### src/rtl/hazard_sequencer.sv
// hazard_sequencer
//   Pipeline control for the 5-stage RISC-V core. Produces the stall/flush
//   enables for the F/D/E/M/W pipeline registers and the E-stage forwarding
//   selects. It also runs a RUN / MEM_WAIT / HALT FSM that freezes the pipe
//   during data-memory wait states, with a wait timeout. Saturating counters
//   record stall and flush cycles.
//
// Ports
//   clk_i, reset_i            clock; asynchronous active-high reset
//   rs1_d_i, rs2_d_i          source registers of the instruction in D
//   rs1_e_i, rs2_e_i, rd_e_i  source and destination registers of the instruction in E
//   load_e_i, pc_src_e_i      E holds a load / a taken branch or jump
//   rd_m_i, reg_write_m_i     destination register and write enable in M
//   rd_w_i, reg_write_w_i     destination register and write enable in W
//   mem_req_m_i, mem_ready_i  data-memory request in M / access completes this cycle
//   stall_{f,d,e,m}_o         hold the PC and the F->D, D->E, E->M registers
//   flush_{d,e,w}_o           zero the F->D, D->E, M->W registers
//   forward_{a,b}_e_o         operand selects: 00 regfile, 01 W result, 10 M ALU result
//   halted_o, mem_timeout_o   FSM is in HALT / sticky memory-timeout flag
//   stall_cnt_o, flush_cnt_o  saturating cycle counters for stall_f and flush_d
module hazard_sequencer #(
  parameter int TIMEOUT = 16,
  parameter int CNT_W   = 32
) (
  input  logic             clk_i,
  input  logic             reset_i,
  input  logic [4:0]       rs1_d_i,
  input  logic [4:0]       rs2_d_i,
  input  logic [4:0]       rs1_e_i,
  input  logic [4:0]       rs2_e_i,
  input  logic [4:0]       rd_e_i,
  input  logic             load_e_i,
  input  logic             pc_src_e_i,
  input  logic [4:0]       rd_m_i,
  input  logic [4:0]       rd_w_i,
  input  logic             reg_write_m_i,
  input  logic             reg_write_w_i,
  input  logic             mem_req_m_i,
  input  logic             mem_ready_i,
  output logic             stall_f_o,
  output logic             stall_d_o,
  output logic             stall_e_o,
  output logic             stall_m_o,
  output logic             flush_d_o,
  output logic             flush_e_o,
  output logic             flush_w_o,
  output logic [1:0]       forward_a_e_o,
  output logic [1:0]       forward_b_e_o,
  output logic             halted_o,
  output logic             mem_timeout_o,
  output logic [CNT_W-1:0] stall_cnt_o,
  output logic [CNT_W-1:0] flush_cnt_o
);

  localparam int WAIT_W = $clog2(TIMEOUT + 1);

  localparam logic [1:0] RUN      = 2'd0;
  localparam logic [1:0] MEM_WAIT = 2'd1;
  localparam logic [1:0] HALT     = 2'd2;

  logic [1:0]        state_q, state_d;
  logic [WAIT_W-1:0] wait_cnt_q, wait_cnt_d;
  logic              mem_timeout_q, mem_timeout_d;
  logic [CNT_W-1:0]  stall_cnt_q, flush_cnt_q;

  logic lw_stall, mem_stall, freeze;

  assign lw_stall  = load_e_i && (rd_e_i != 5'd0) &&
                     ((rd_e_i == rs1_d_i) || (rd_e_i == rs2_d_i));
  assign mem_stall = mem_req_m_i && !mem_ready_i;

  // In MEM_WAIT the release is zero-latency: as soon as mem_ready is seen,
  // the normal RUN outputs apply in that same cycle.
  assign freeze = (state_q == HALT) ||
                  ((state_q == MEM_WAIT) && !mem_ready_i) ||
                  ((state_q == RUN) && mem_stall);

  // Output decode. While reset is asserted, every register is bubbled
  // and nothing is held.
  always_comb begin
    stall_f_o     = 1'b0;
    stall_d_o     = 1'b0;
    stall_e_o     = 1'b0;
    stall_m_o     = 1'b0;
    flush_d_o     = 1'b0;
    flush_e_o     = 1'b0;
    flush_w_o     = 1'b0;
    forward_a_e_o = 2'b00;
    forward_b_e_o = 2'b00;
    halted_o      = 1'b0;
    if (reset_i) begin
      flush_d_o = 1'b1;
      flush_e_o = 1'b1;
      flush_w_o = 1'b1;
    end else begin
      if (reg_write_m_i && (rd_m_i != 5'd0) && (rd_m_i == rs1_e_i))
        forward_a_e_o = 2'b10;
      else if (reg_write_w_i && (rd_w_i != 5'd0) && (rd_w_i == rs1_e_i))
        forward_a_e_o = 2'b01;
      if (reg_write_m_i && (rd_m_i != 5'd0) && (rd_m_i == rs2_e_i))
        forward_b_e_o = 2'b10;
      else if (reg_write_w_i && (rd_w_i != 5'd0) && (rd_w_i == rs2_e_i))
        forward_b_e_o = 2'b01;
      halted_o = (state_q == HALT);
      if (freeze) begin
        // flush_w stops the instruction held in M from writing W twice.
        stall_f_o = 1'b1;
        stall_d_o = 1'b1;
        stall_e_o = 1'b1;
        stall_m_o = 1'b1;
        flush_w_o = 1'b1;
      end else begin
        // A taken branch discards the instruction in D anyway, so it wins
        // over a load-use stall.
        stall_f_o = lw_stall && !pc_src_e_i;
        stall_d_o = lw_stall && !pc_src_e_i;
        flush_d_o = pc_src_e_i;
        flush_e_o = lw_stall || pc_src_e_i;
      end
    end
  end

  // Next state. wait_cnt counts frozen cycles including the RUN cycle that
  // first saw the stall, so HALT follows TIMEOUT+1 not-ready cycles.
  always_comb begin
    state_d       = state_q;
    wait_cnt_d    = wait_cnt_q;
    mem_timeout_d = mem_timeout_q;
    case (state_q)
      RUN: begin
        if (mem_stall) begin
          state_d    = MEM_WAIT;
          wait_cnt_d = WAIT_W'(1);
        end
      end
      MEM_WAIT: begin
        if (mem_ready_i) begin
          state_d    = RUN;
          wait_cnt_d = '0;
        end else if (wait_cnt_q == WAIT_W'(TIMEOUT)) begin
          state_d       = HALT;
          mem_timeout_d = 1'b1;
        end else begin
          wait_cnt_d = wait_cnt_q + WAIT_W'(1);
        end
      end
      HALT:    state_d = HALT;
      default: state_d = RUN;
    endcase
  end

  always_ff @(posedge clk_i or posedge reset_i) begin
    if (reset_i) begin
      state_q       <= RUN;
      wait_cnt_q    <= '0;
      mem_timeout_q <= 1'b0;
    end else begin
      state_q       <= state_d;
      wait_cnt_q    <= wait_cnt_d;
      mem_timeout_q <= mem_timeout_d;
    end
  end

  // Performance counters. They saturate instead of wrapping. HALT cycles
  // are left out of the stall count so a hang does not inflate it.
  always_ff @(posedge clk_i or posedge reset_i) begin
    if (reset_i) begin
      stall_cnt_q <= '0;
      flush_cnt_q <= '0;
    end else begin
      if (stall_f_o && (state_q != HALT) && (stall_cnt_q != {CNT_W{1'b1}}))
        stall_cnt_q <= stall_cnt_q + CNT_W'(1);
      if (flush_d_o && (flush_cnt_q != {CNT_W{1'b1}}))
        flush_cnt_q <= flush_cnt_q + CNT_W'(1);
    end
  end

  assign mem_timeout_o = mem_timeout_q;
  assign stall_cnt_o   = stall_cnt_q;
  assign flush_cnt_o   = flush_cnt_q;

endmodule

### config.mk
export PLATFORM = asap7
export DESIGN_NAME = hazard_sequencer
export DESIGN_NICKNAME = d
export VERILOG_FILES = /design/src/rtl/hazard_sequencer.sv
export SDC_FILE = /design/constraint.sdc
export NUM_CORES = 1
export LEC_CHECK = 0
export BUFFER_PORTS_ARGS = -buffer_cell BUFx4_ASAP7_75t_R
export CAP_MARGIN = 0
export CORE_MARGIN = 1
export CORE_UTILIZATION = 57
export CORNER = BC
export DETAILED_ROUTE_END_ITERATION = 6
export PLACE_DENSITY_LB_ADDON = 0.2
export SLEW_MARGIN = 40
export SYNTH_ARGS = -nofsm -noshare
export SYNTH_HDL_FRONTEND = slang
export SYNTH_SLANG_ARGS = --single-unit
### constraint.sdc
# times in ps, capacitances in fF
create_clock -name clk_i -period 780 [get_ports clk_i]
set_input_delay 117 -clock clk_i [delete_from_list [all_inputs] [get_ports clk_i]]
set_output_delay 117 -clock clk_i [all_outputs]
set_load 1 [all_outputs]
==> flow_metrics.py, run 1 <==
metrics = {
    "clocking": {
        "cts.sinks": 72,
        "h-tree-depth": 3,
        "clockBufferDepth": 2,
        "clock-root-buffer": "BUFx2",
        "post_cts_resized": 0,
        "postCtsHoldBufs": 0,
        "clk_latency_ps": 48,
        "cts_tree": "built",
        "postCtsSetupRepairBufs": 0,
        "clk_pin_slew_worst_paths_ps": 25,
        "cts-buffers-inserted": 9,
    },
    "worst_setup_path": {
        "crit_chain": "BUFx4 > INVx3 > AND3x1 > AND4x1 > AND4x1 > BUFx4",
        "required_ps": 663,
        "critical_path_arrival_ps": 293,
        "path_class": "primary input to output pin",
        "setup.worst_path.end_class": "output pin",
        "startpoint_type": "primary input",
        "cpPeakStageDelay_ps": 57,
        "cp_slowest_cell": "INVx3",
        "worst-path-max-fanout": 76,
    },
    "status": {
        "status": "finished, final reports clean",
    },
    "routing": {
        "post-route-drc-count": 0,
        "firstDrtPassIters": 3,
        "initialDrtViolationCount": 61,
        "vias": 4514,
        "routedWlPerCell_um": 1.74,
        "drt-total-wl_um": 1210,
        "via_per_inst": 6.51,
        "drtAntennaViolNets": 0,
    },
    "timing": {
        "fin_crit_ps": 410,
        "worst_slack_ps": 370,
        "tightest_slew_ps": 183,
        "setup_violations": 0,
        "period_share": 0.526,
        "drv_slew": 0,
        "whs_ps": 45.6,
        "skew_ps": 4.70,
        "rsz0062_at_grt": "false",
        "fmaxAchievable_mhz": 2440,
        "hold_viol_final": 0,
        "tns_ps": 0,
        "max_slew_margin": 0.429,
    },
    "place": {
        "dp_hpwl_um": 959,
        "numPortBuffers": 119,
        "pre_cts_ws_ps": 349,
        "dpl_cell_area_um2": 79.3,
        "place_congestion": 0.554,
    },
    "synthesis": {
        "synth_area_um2": 62.8,
        "synth.yosys.seq_area_share": 0.435,
        "async_flop_share": 1.00,
        "ys_seq_elements": 72,
        "synth_flop_cell": "DFFASRHQNx1",
        "yosysWarningCount": 1,
        "avgSynthCellArea_um2": 0.148,
        "synthCells": 423,
        "synth.distinct_cells": 31,
    },
    "pwr": {
        "power.density_nw_per_um2": 4820,
        "leakage_nw": 45.1,
        "ir_worst_vdd_uv": 1820,
    },
    "cells_and_area": {
        "final_core_util": 0.758,
        "synthToLayoutAreaGrowth_pct": 29.0,
        "nets": 655,
        "fillers": 534,
        "fin_area_um2": 81.0,
        "drive_gt1_frac": 0.402,
        "antennaDiodeCount": 0,
    },
    "grt": {
        "grt_start_max_net_pins": 77,
        "grt_use_total": 0.0972,
        "grt_pass1_vias": 4438,
        "grt_overflow_total": 0,
        "grt_first_pass_wirelength_um": 1960,
    },
    "floorplan": {
        "core_area_um2": 107,
        "die_area_um2": 156,
        "initial_utilization": 0.587,
        "num_io_pins": 120,
        "rows": 38,
        "die_y_um": 12.5,
        "dieWidth_um": 12.5,
    },
    "min_path": {
        "hold_path.class": "flop to flop",
    },
    "flow_run": {
        "drv_cap": 0,
    },
}
==> power breakdown <==
part / switching, W / internal, W / leakage (nW)
sequential: 0.0000240 / 0.000132 / 7.92
combinational: 0.0000506 / 0.0000883 / 35.9
clock: 0.0000475 / 0.0000479 / 1.29
total: 0.000122 / 0.000268 / 45.1
==> cells by family after synthesis <==
kind of cell	synth area share
XOR/XNOR	0.213
other	0.000697
AND/OR/NAND/NOR	0.222
AO/OA/AOI/OAI	0.0608
flip-flops	0.435
buffers and inverters	0.0685
==> per-stage QoR <==
stage	std cells	total power, W
detailed placement	677	0.000299
floorplan	494	0.000243
global route	693	0.000404
finish	693	0.000391
CTS	693	0.000393
global placement	677	0.000298
==> cell usage after synthesis (5+ instances only) <==
master / n / share of area
AO21x1: 12 / 0.017
INVx1: 75 / 0.052
AND4x1: 5 / 0.0081
DFFASRHQNx1: 72 / 0.43
NOR2x1: 11 / 0.015
OA21x2: 8 / 0.013
BUFx3: 6 / 0.0084
BUFx2: 6 / 0.0070
OAI21x1: 9 / 0.017
AND3x1: 6 / 0.0084
OR5x1: 20 / 0.037
OR2x2: 11 / 0.015
XNOR2x2: 59 / 0.15
OR4x1: 31 / 0.050
XOR2x2: 20 / 0.051
OR3x1: 42 / 0.059
AND2x2: 7 / 0.0098
==> layer usage <==
metal	wire length, um	track usage	part of all wire	vias to the layer above
M1	-	-	-	1716
M2	404	0.202	0.33	2419
M3	597	0.195	0.49	307
M4	156	0.0503	0.13	72
M5	49	0.0314	0.041	0
M6	0	0	0	0
M7	0	0	0	-
==> worst paths after layout <==
kind,from,endpoint,slack (ps),cells past startpoint
worst max-delay path,reset_i,forward_a_e_o[0],370,6
worst min-delay path,flush_cnt_o[9],flush_cnt_o[9],46,1
worst max register to register,state_q[0],stall_cnt_o[23],461,7
worst min register to register,flush_cnt_o[9],flush_cnt_o[9],46,1
max in group asynchronous,reset_i,flush_cnt_o[25],624,2
min in group asynchronous,reset_i,flush_cnt_o[2],107,2
==> critical path, delay by kind of cell <==
family                 cells  cell delay (ps)
and+or+nand+nor            3               80
buffers and inverters      3               94
==> state kept, by name (all words and copies together), names as in the netlist <==
signal         flops
state_q            2
flush_cnt_o       32
wait_cnt_q         5
stall_cnt_o       32
mem_timeout_o      1
==> layout by cell type (no fill, tap or decap), drive strengths merged <==
cell and n:
BUF 134, INV 77, DFFASRHQN 72, TIEHI 72, XNOR2 63, OR3 43, OR4 32, OR5 20
XOR2 20, AO21 12, OR2 12, NOR2 12, OAI21 9, OA21 8, AND2 7, AND3 6
AND4 5, AOI21 3, OA211 2, NAND2 2, AND5 2, NOR3 2, AOI211 1, AO221 1
==> cell type report <==
cell class              count  area, um^2  share of cell area
clock buffers              15        1.62              0.0200
clock inverters             1      0.0729            0.000900
tie cells                  72        3.15              0.0389
inverters                  76        3.37              0.0416
multi-input cells         262        31.1               0.384
flip-flops and latches     72        27.3               0.337
repair buffers            119        12.1               0.150
well taps                  76        2.22              0.0274
No activity file was read; power rests on OpenSTA's default activity.
==> run 2, diff against run 1 <==
--- a/config.mk
+++ b/config.mk
@@ -5,6 +5,7 @@
 export SDC_FILE = /design/constraint.sdc
 export NUM_CORES = 1
 export LEC_CHECK = 0
+export ABC_AREA = 1
 export BUFFER_PORTS_ARGS = -buffer_cell BUFx4_ASAP7_75t_R
 export CAP_MARGIN = 0
 export CORE_MARGIN = 1
==> constraint.sdc (replaced) <==
# times in ps, capacitances in fF
create_clock -name clk_i -period 410 [get_ports clk_i]
set_input_delay 61.5 -clock clk_i [delete_from_list [all_inputs] [get_ports clk_i]]
set_output_delay 61.5 -clock clk_i [all_outputs]
set_load 1 [all_outputs]
==> flow_metrics.py, run 2 <==
metrics = {
    "flow_run": {
        "drv_cap": 0,
    },
    "clocking": {
        "cts-buffers-inserted": 9,
        "postCtsHoldBufs": 0,
        "postCtsSetupRepairBufs": 0,
        "clk_latency_ps": 48,
        "cts_tree": "built",
        "cts.sinks": 72,
        "clk_pin_slew_worst_paths_ps": 16,
        "clock-root-buffer": "BUFx4",
        "post_cts_resized": 0,
        "h-tree-depth": 3,
        "clockBufferDepth": 2,
    },
    "grt": {
        "grt_first_pass_wirelength_um": 2590,
        "grt_pass1_vias": 5598,
        "grt_start_max_net_pins": 52,
        "grt_use_total": 0.101,
        "grt_overflow_total": 0,
    },
    "cells_and_area": {
        "antennaDiodeCount": 0,
        "fillers": 738,
        "multi_input_area_um2": 50.3,
        "final_common_cell": "BUFx4",
        "final_cell_mix": "128 x BUFx4, 107 x NAND2x1, 82 x INVx1",
        "nets": 858,
        "fin_area_um2": 102,
        "synthToLayoutAreaGrowth_pct": 22.0,
        "drive_gt1_frac": 0.367,
        "ff_latch_area_um2": 27.3,
    },
    "routing": {
        "post-route-drc-count": 0,
        "routedWlPerCell_um": 1.72,
        "initialDrtViolationCount": 125,
        "firstDrtPassIters": 3,
        "wl_m4_um": 175,
        "drt-total-wl_um": 1570,
        "wl_m3_um": 804,
        "via_per_inst": 6.20,
        "vias": 5629,
        "drtAntennaViolNets": 0,
        "routedLengthm2_um": 541,
    },
    "min_path": {
        "hp-start": "mem_timeout_o",
        "hold_path.class": "flop to flop",
    },
    "worst_setup_path": {
        "setup.worst_path.end_class": "output pin",
        "worst-path-max-fanout": 19,
        "path_class": "flop to output pin",
        "critical_path_arrival_ps": 248,
        "crit_start": "state_q[1]",
        "rr_startpoint": "flush_cnt_o[0]",
        "required_ps": 349,
        "startpoint_type": "flop",
    },
    "synthesis": {
        "synth_top_area_frac": 0.326,
        "synth.distinct_cells": 35,
        "ys_seq_elements": 72,
        "synth.yosys.seq_area_share": 0.326,
        "synth_top_cell_by_area": "DFFASRHQNx1",
        "synthCells": 627,
        "avgSynthCellArea_um2": 0.134,
        "synth.area.top_cells": "DFFASRHQNx1 33%, XOR2x2 14%, NAND2x1 11%",
        "synth_area_um2": 83.7,
        "synth_flop_cell": "DFFASRHQNx1",
        "synth_common_cells": "107 x NAND2x1, 83 x INVx1, 74 x XOR2x2",
        "async_flop_share": 1.00,
        "synth.most_common_cell": "NAND2x1",
        "yosysWarningCount": 1,
    },
    "place": {
        "dpl_cell_area_um2": 100,
        "numPortBuffers": 119,
        "pre_cts_ws_ps": 101,
        "place_congestion": 0.550,
        "dp_hpwl_um": 1250,
    },
    "pwr": {
        "leakage_nw": 62.0,
        "p_switching_w": 0.000369,
        "clock_power_share": 0.220,
        "swShare": 0.395,
        "power.share.sequential": 0.309,
        "ir_worst_vdd_uv": 2350,
        "power.density_nw_per_um2": 9140,
        "power_frac_comb": 0.471,
        "power.internal_w": 0.000566,
    },
    "status": {
        "status": "finished, final reports clean",
    },
    "timing": {
        "rsz0062_at_grt": "false",
        "max_slew_margin": 0.576,
        "hold_viol_final": 0,
        "worst_slack_ps": 100,
        "tns_ps": 0,
        "period_share": 0.756,
        "tightest_slew_ps": 136,
        "fin_crit_ps": 310,
        "fmaxAchievable_mhz": 3230,
        "drv_slew": 0,
        "setup_violations": 0,
        "skew_ps": 3.57,
    },
    "floorplan": {
        "die_area_um2": 199,
        "core_area_um2": 143,
        "die_y_um": 14.1,
        "num_io_pins": 120,
        "initial_utilization": 0.585,
        "dieWidth_um": 14.1,
        "rows": 44,
    },
}
-- run 2: cells by family after synthesis --
| kind of cell | Yosys count | share of synthesized area |
|---|---|---|
| AO/OA/AOI/OAI | 71 | 0.0949 |
| other | 1 | 0.000522 |
| flip-flops | 72 | 0.326 |
| buffers and inverters | 114 | 0.0724 |
| XOR/XNOR | 83 | 0.159 |
| AND/OR/NAND/NOR | 286 | 0.347 |
-- run 2: path summary, 6_finish.rpt --
| path | end | slack [ps] | depth (start not counted) |
|---|---|---|---|
| worst min-delay path | mem_timeout_o | 38 | 1 |
| worst min register to register | mem_timeout_o | 38 | 1 |
| min in group asynchronous | flush_cnt_o[10] | 41 | 2 |
| worst max-delay path | stall_f_o | 100 | 7 |
| max in group asynchronous | stall_cnt_o[8] | 279 | 3 |
| worst max register to register | flush_cnt_o[0] | 105 | 9 |
-- run 2: per-stage QoR --
| stage | utilization | std cells | hold slack, ps | total power (W) |
|---|---|---|---|---|
| 2_1_floorplan | - | 698 | 36.0 | 0.000636 |
| 3_3_place_gp | 0.701 | 892 | 37.4 | 0.000729 |
| 3_5_place_dp | 0.701 | 892 | 37.5 | 0.000736 |
| 4_1_cts | 0.714 | 908 | 37.8 | 0.000940 |
| 5_1_grt | 0.714 | 908 | 37.9 | 0.000966 |
| 6_report | 0.714 | 908 | 37.8 | 0.000934 |
-- run 2: power by group through the flow --
stage	logic (W)	registers (W)	clock network, W
finish	0.000440	0.000289	0.000206
global route	0.000458	0.000292	0.000216
CTS	0.000442	0.000289	0.000208
detailed placement	0.000441	0.000295	0
floorplan	0.000345	0.000291	0
global placement	0.000436	0.000293	0
-- run 2: metal layers --
layer / GRT usage / vias up / part of all wire
M1: - / 2232 / -
M5: 0.0262 / 0 / 0.029
M4: 0.0461 / 58 / 0.11
M6: 0 / 0 / 0
M7: 0 / - / 0
M2: 0.207 / 3031 / 0.35
M3: 0.212 / 308 / 0.51
-- run 2: cell type report --
cell class,count,area share
clock buffer,15,0.0180
tie,72,0.0308
clock inverter,1,0.000713
sequential,72,0.267
timing repair buffer,121,0.121
tap,88,0.0251
multi-input combinational,440,0.493
inverter,99,0.0451
-- run 2: worst max-delay path, cell delays in order (launching register included) --
cell and delay (ps):
DFFASRHQNx1 57, AND2x4 23, NAND2x2 10, NAND2x2 10, NOR2x2 14, NOR2x2 29
AOI21x1 30, BUFx4 26
==> run 3, diff against run 2 <==
--- a/config.mk
+++ b/config.mk
@@ -9,7 +9,7 @@
 export BUFFER_PORTS_ARGS = -buffer_cell BUFx4_ASAP7_75t_R
 export CAP_MARGIN = 0
 export CORE_MARGIN = 1
-export CORE_UTILIZATION = 57
+export CORE_UTILIZATION = 52
 export CORNER = BC
 export DETAILED_ROUTE_END_ITERATION = 6
 export PLACE_DENSITY_LB_ADDON = 0.2
==> constraint.sdc (replaced) <==
# times in ps, capacitances in fF
create_clock -name clk_i -period 260 [get_ports clk_i]
set_input_delay 39 -clock clk_i [delete_from_list [all_inputs] [get_ports clk_i]]
set_output_delay 39 -clock clk_i [all_outputs]
set_load 1 [all_outputs]
==> flow_metrics.py, run 3 (synthesized netlist as in run 2, its figures left out) <==
metrics = {
    "cells_and_area": {
        "antennaDiodeCount": 0,
        "fin_area_um2": 105,
        "nets": 880,
        "layout.cells.non_filler": 934,
        "final_common_cell": "BUFx4",
        "drive_gt1_frac": 0.384,
        "fillers": 847,
        "synthToLayoutAreaGrowth_pct": 24.9,
        "final_cell_mix": "127 x BUFx4, 107 x NAND2x1, 82 x INVx1",
    },
    "worst_setup_path": {
        "setup.worst_path.end_class": "output pin",
        "path_depth": 8,
        "timing.rr.end": "flush_cnt_o[30]",
        "startpoint_type": "flop",
        "reg2reg_depth": 9,
        "rr_startpoint": "flush_cnt_o[0]",
        "required_ps": 221,
        "crit_chain": "AND2x4 > NAND2x2 > NAND2x2 > NOR2x2 > NOR2x2 > BUFx6f > AO21x1 > BUFx4f",
        "cp_slowest_cell": "DFFASRHQNx1",
        "r2r_setup_slack_ps": 11,
        "path_class": "flop to output pin",
        "critical_path_arrival_ps": 216,
        "worst-path-max-fanout": 4,
        "crit_buf_inv": 2,
        "cpPeakStageDelay_ps": 50,
        "critPathTopFamily": "simple AND/OR/NAND/NOR gates",
    },
    "pwr": {
        "p_switching_w": 0.000592,
        "power.density_nw_per_um2": 14500,
        "power.internal_w": 0.000928,
        "swShare": 0.390,
        "power.share.sequential": 0.297,
        "ir_worst_vdd_uv": 4200,
        "leakage_nw": 64.9,
        "power_frac_comb": 0.488,
        "finalPower_w": 0.00152,
        "clock_power_share": 0.215,
    },
    "clocking": {
        "cts_tree": "built",
        "h-tree-depth": 3,
        "clk_pin_slew_worst_paths_ps": 16,
        "cts.sinks": 72,
        "clockBufferDepth": 2,
        "cts-buffers-inserted": 9,
        "postCtsHoldBufs": 0,
        "clk_latency_ps": 48,
        "clock-root-buffer": "BUFx4",
    },
    "routing": {
        "initialDrtViolationCount": 91,
        "drt-total-wl_um": 1600,
        "wl_m3_um": 785,
        "routedWlPerCell_um": 1.72,
        "vias": 5764,
        "post-route-drc-count": 0,
        "wl_m4_um": 186,
        "firstDrtPassIters": 4,
        "via_per_inst": 6.17,
        "drtAntennaViolNets": 0,
        "routedLengthm2_um": 586,
    },
    "timing": {
        "whs_ps": 18.1,
        "setup_violations": 0,
        "skew_ps": 4.06,
        "tns_ps": 0,
        "rsz0062_at_grt": "true",
        "period_share": 0.979,
        "max_slew_margin": 0.725,
        "fmaxAchievable_mhz": 3930,
        "hold_viol_final": 0,
        "tightest_slew_ps": 88.1,
        "fin_crit_ps": 255,
        "drv_slew": 0,
    },
    "floorplan": {
        "initial_utilization": 0.534,
        "core_area_um2": 157,
        "dieWidth_um": 14.7,
        "die_area_um2": 216,
        "die_y_um": 14.7,
        "num_io_pins": 120,
        "rows": 46,
    },
    "grt": {
        "grt_overflow_total": 0,
        "grt_first_pass_wirelength_um": 2650,
        "grt_pass1_vias": 5554,
        "grt_start_max_net_pins": 39,
        "grt_use_total": 0.0947,
    },
    "flow_run": {
        "drv_cap": 0,
    },
    "min_path": {
        "hold_path_end": "wait_cnt_q[0]",
        "hp-start": "mem_ready_i",
        "hold_path.class": "primary input to flop",
        "min_path_cells": 3,
    },
    "place": {
        "numPortBuffers": 119,
        "dp.cells": 908,
        "place_congestion": 0.556,
        "dpl_cell_area_um2": 102,
        "dp_hpwl_um": 1290,
    },
    "status": {
        "status": "finished, final reports clean",
    },
}
## run 3: cell count changes in the layout (fill, tap and decap cells not counted)
cell,previous run,this run
BUFx2,3,2
BUFx8,0,2
BUFx12,3,2
BUFx4,128,127
BUFx4f,0,1
BUFx6f,0,5
BUFx3,2,19
## run 3: repair_timing
item	CTS	global route
setup buffers	2	8
resized for setup	2	1
setup endpoints to repair	4	16
pin swaps	0	4
## run 3: area by class of cell
type,instances,area [um^2],share of cell area
sequential,72,27.3,0.261
clock inverter,1,0.0729,0.000697
tap,92,2.68,0.0257
inverter,99,4.61,0.0441
tie,72,3.15,0.0301
clock buffer,15,1.88,0.0180
timing repair buffer,143,14.6,0.139
multi-input combinational,440,50.3,0.481
## run 3: worst min-delay path: cells and delay by family
family	cells	cell delay, ps
compound gates	2	24
buf+inv	1	15
## run 3: worst max path at each step
stage | startpoint | endpoint | slack, ps
floorplan | flush_cnt_o[14] | flush_cnt_o[4] | 28
global placement | flush_cnt_o[0] | flush_cnt_o[30] | 18
detailed placement | stall_cnt_o[0] | stall_cnt_o[0] | 14
global route | state_q[1] | flush_d_o | -5
finish | state_q[1] | flush_e_o | 5
CTS | state_q[0] | flush_e_o | 0.3
## run 3: metrics by stage
| stage | util | setup WS (ps) |
|---|---|---|
| after floorplan | - | 27.6 |
| after detailed placement | 0.648 | 13.7 |
| after CTS | 0.662 | 0.317 |
| after global placement | 0.648 | 17.8 |
| final | 0.666 | 5.35 |
| after global routing | 0.666 | -4.52 |
## run 3: power groups by stage
stage | logic, W | clock network (W) | registers [W]
6_report | 0.000741 | 0.000327 | 0.000452
5_1_grt | 0.000774 | 0.000344 | 0.000456
4_1_cts | 0.000724 | 0.000330 | 0.000454
3_5_place_dp | 0.000712 | 0 | 0.000465
3_3_place_gp | 0.000704 | 0 | 0.000463
2_1_floorplan | 0.000543 | 0 | 0.000458
## run 3: metal layers
layer,track usage,share of wire
M7,0,0
M6,0,0
M3,0.188,0.49
M5,0.0221,0.027
M4,0.0462,0.12
M2,0.207,0.37
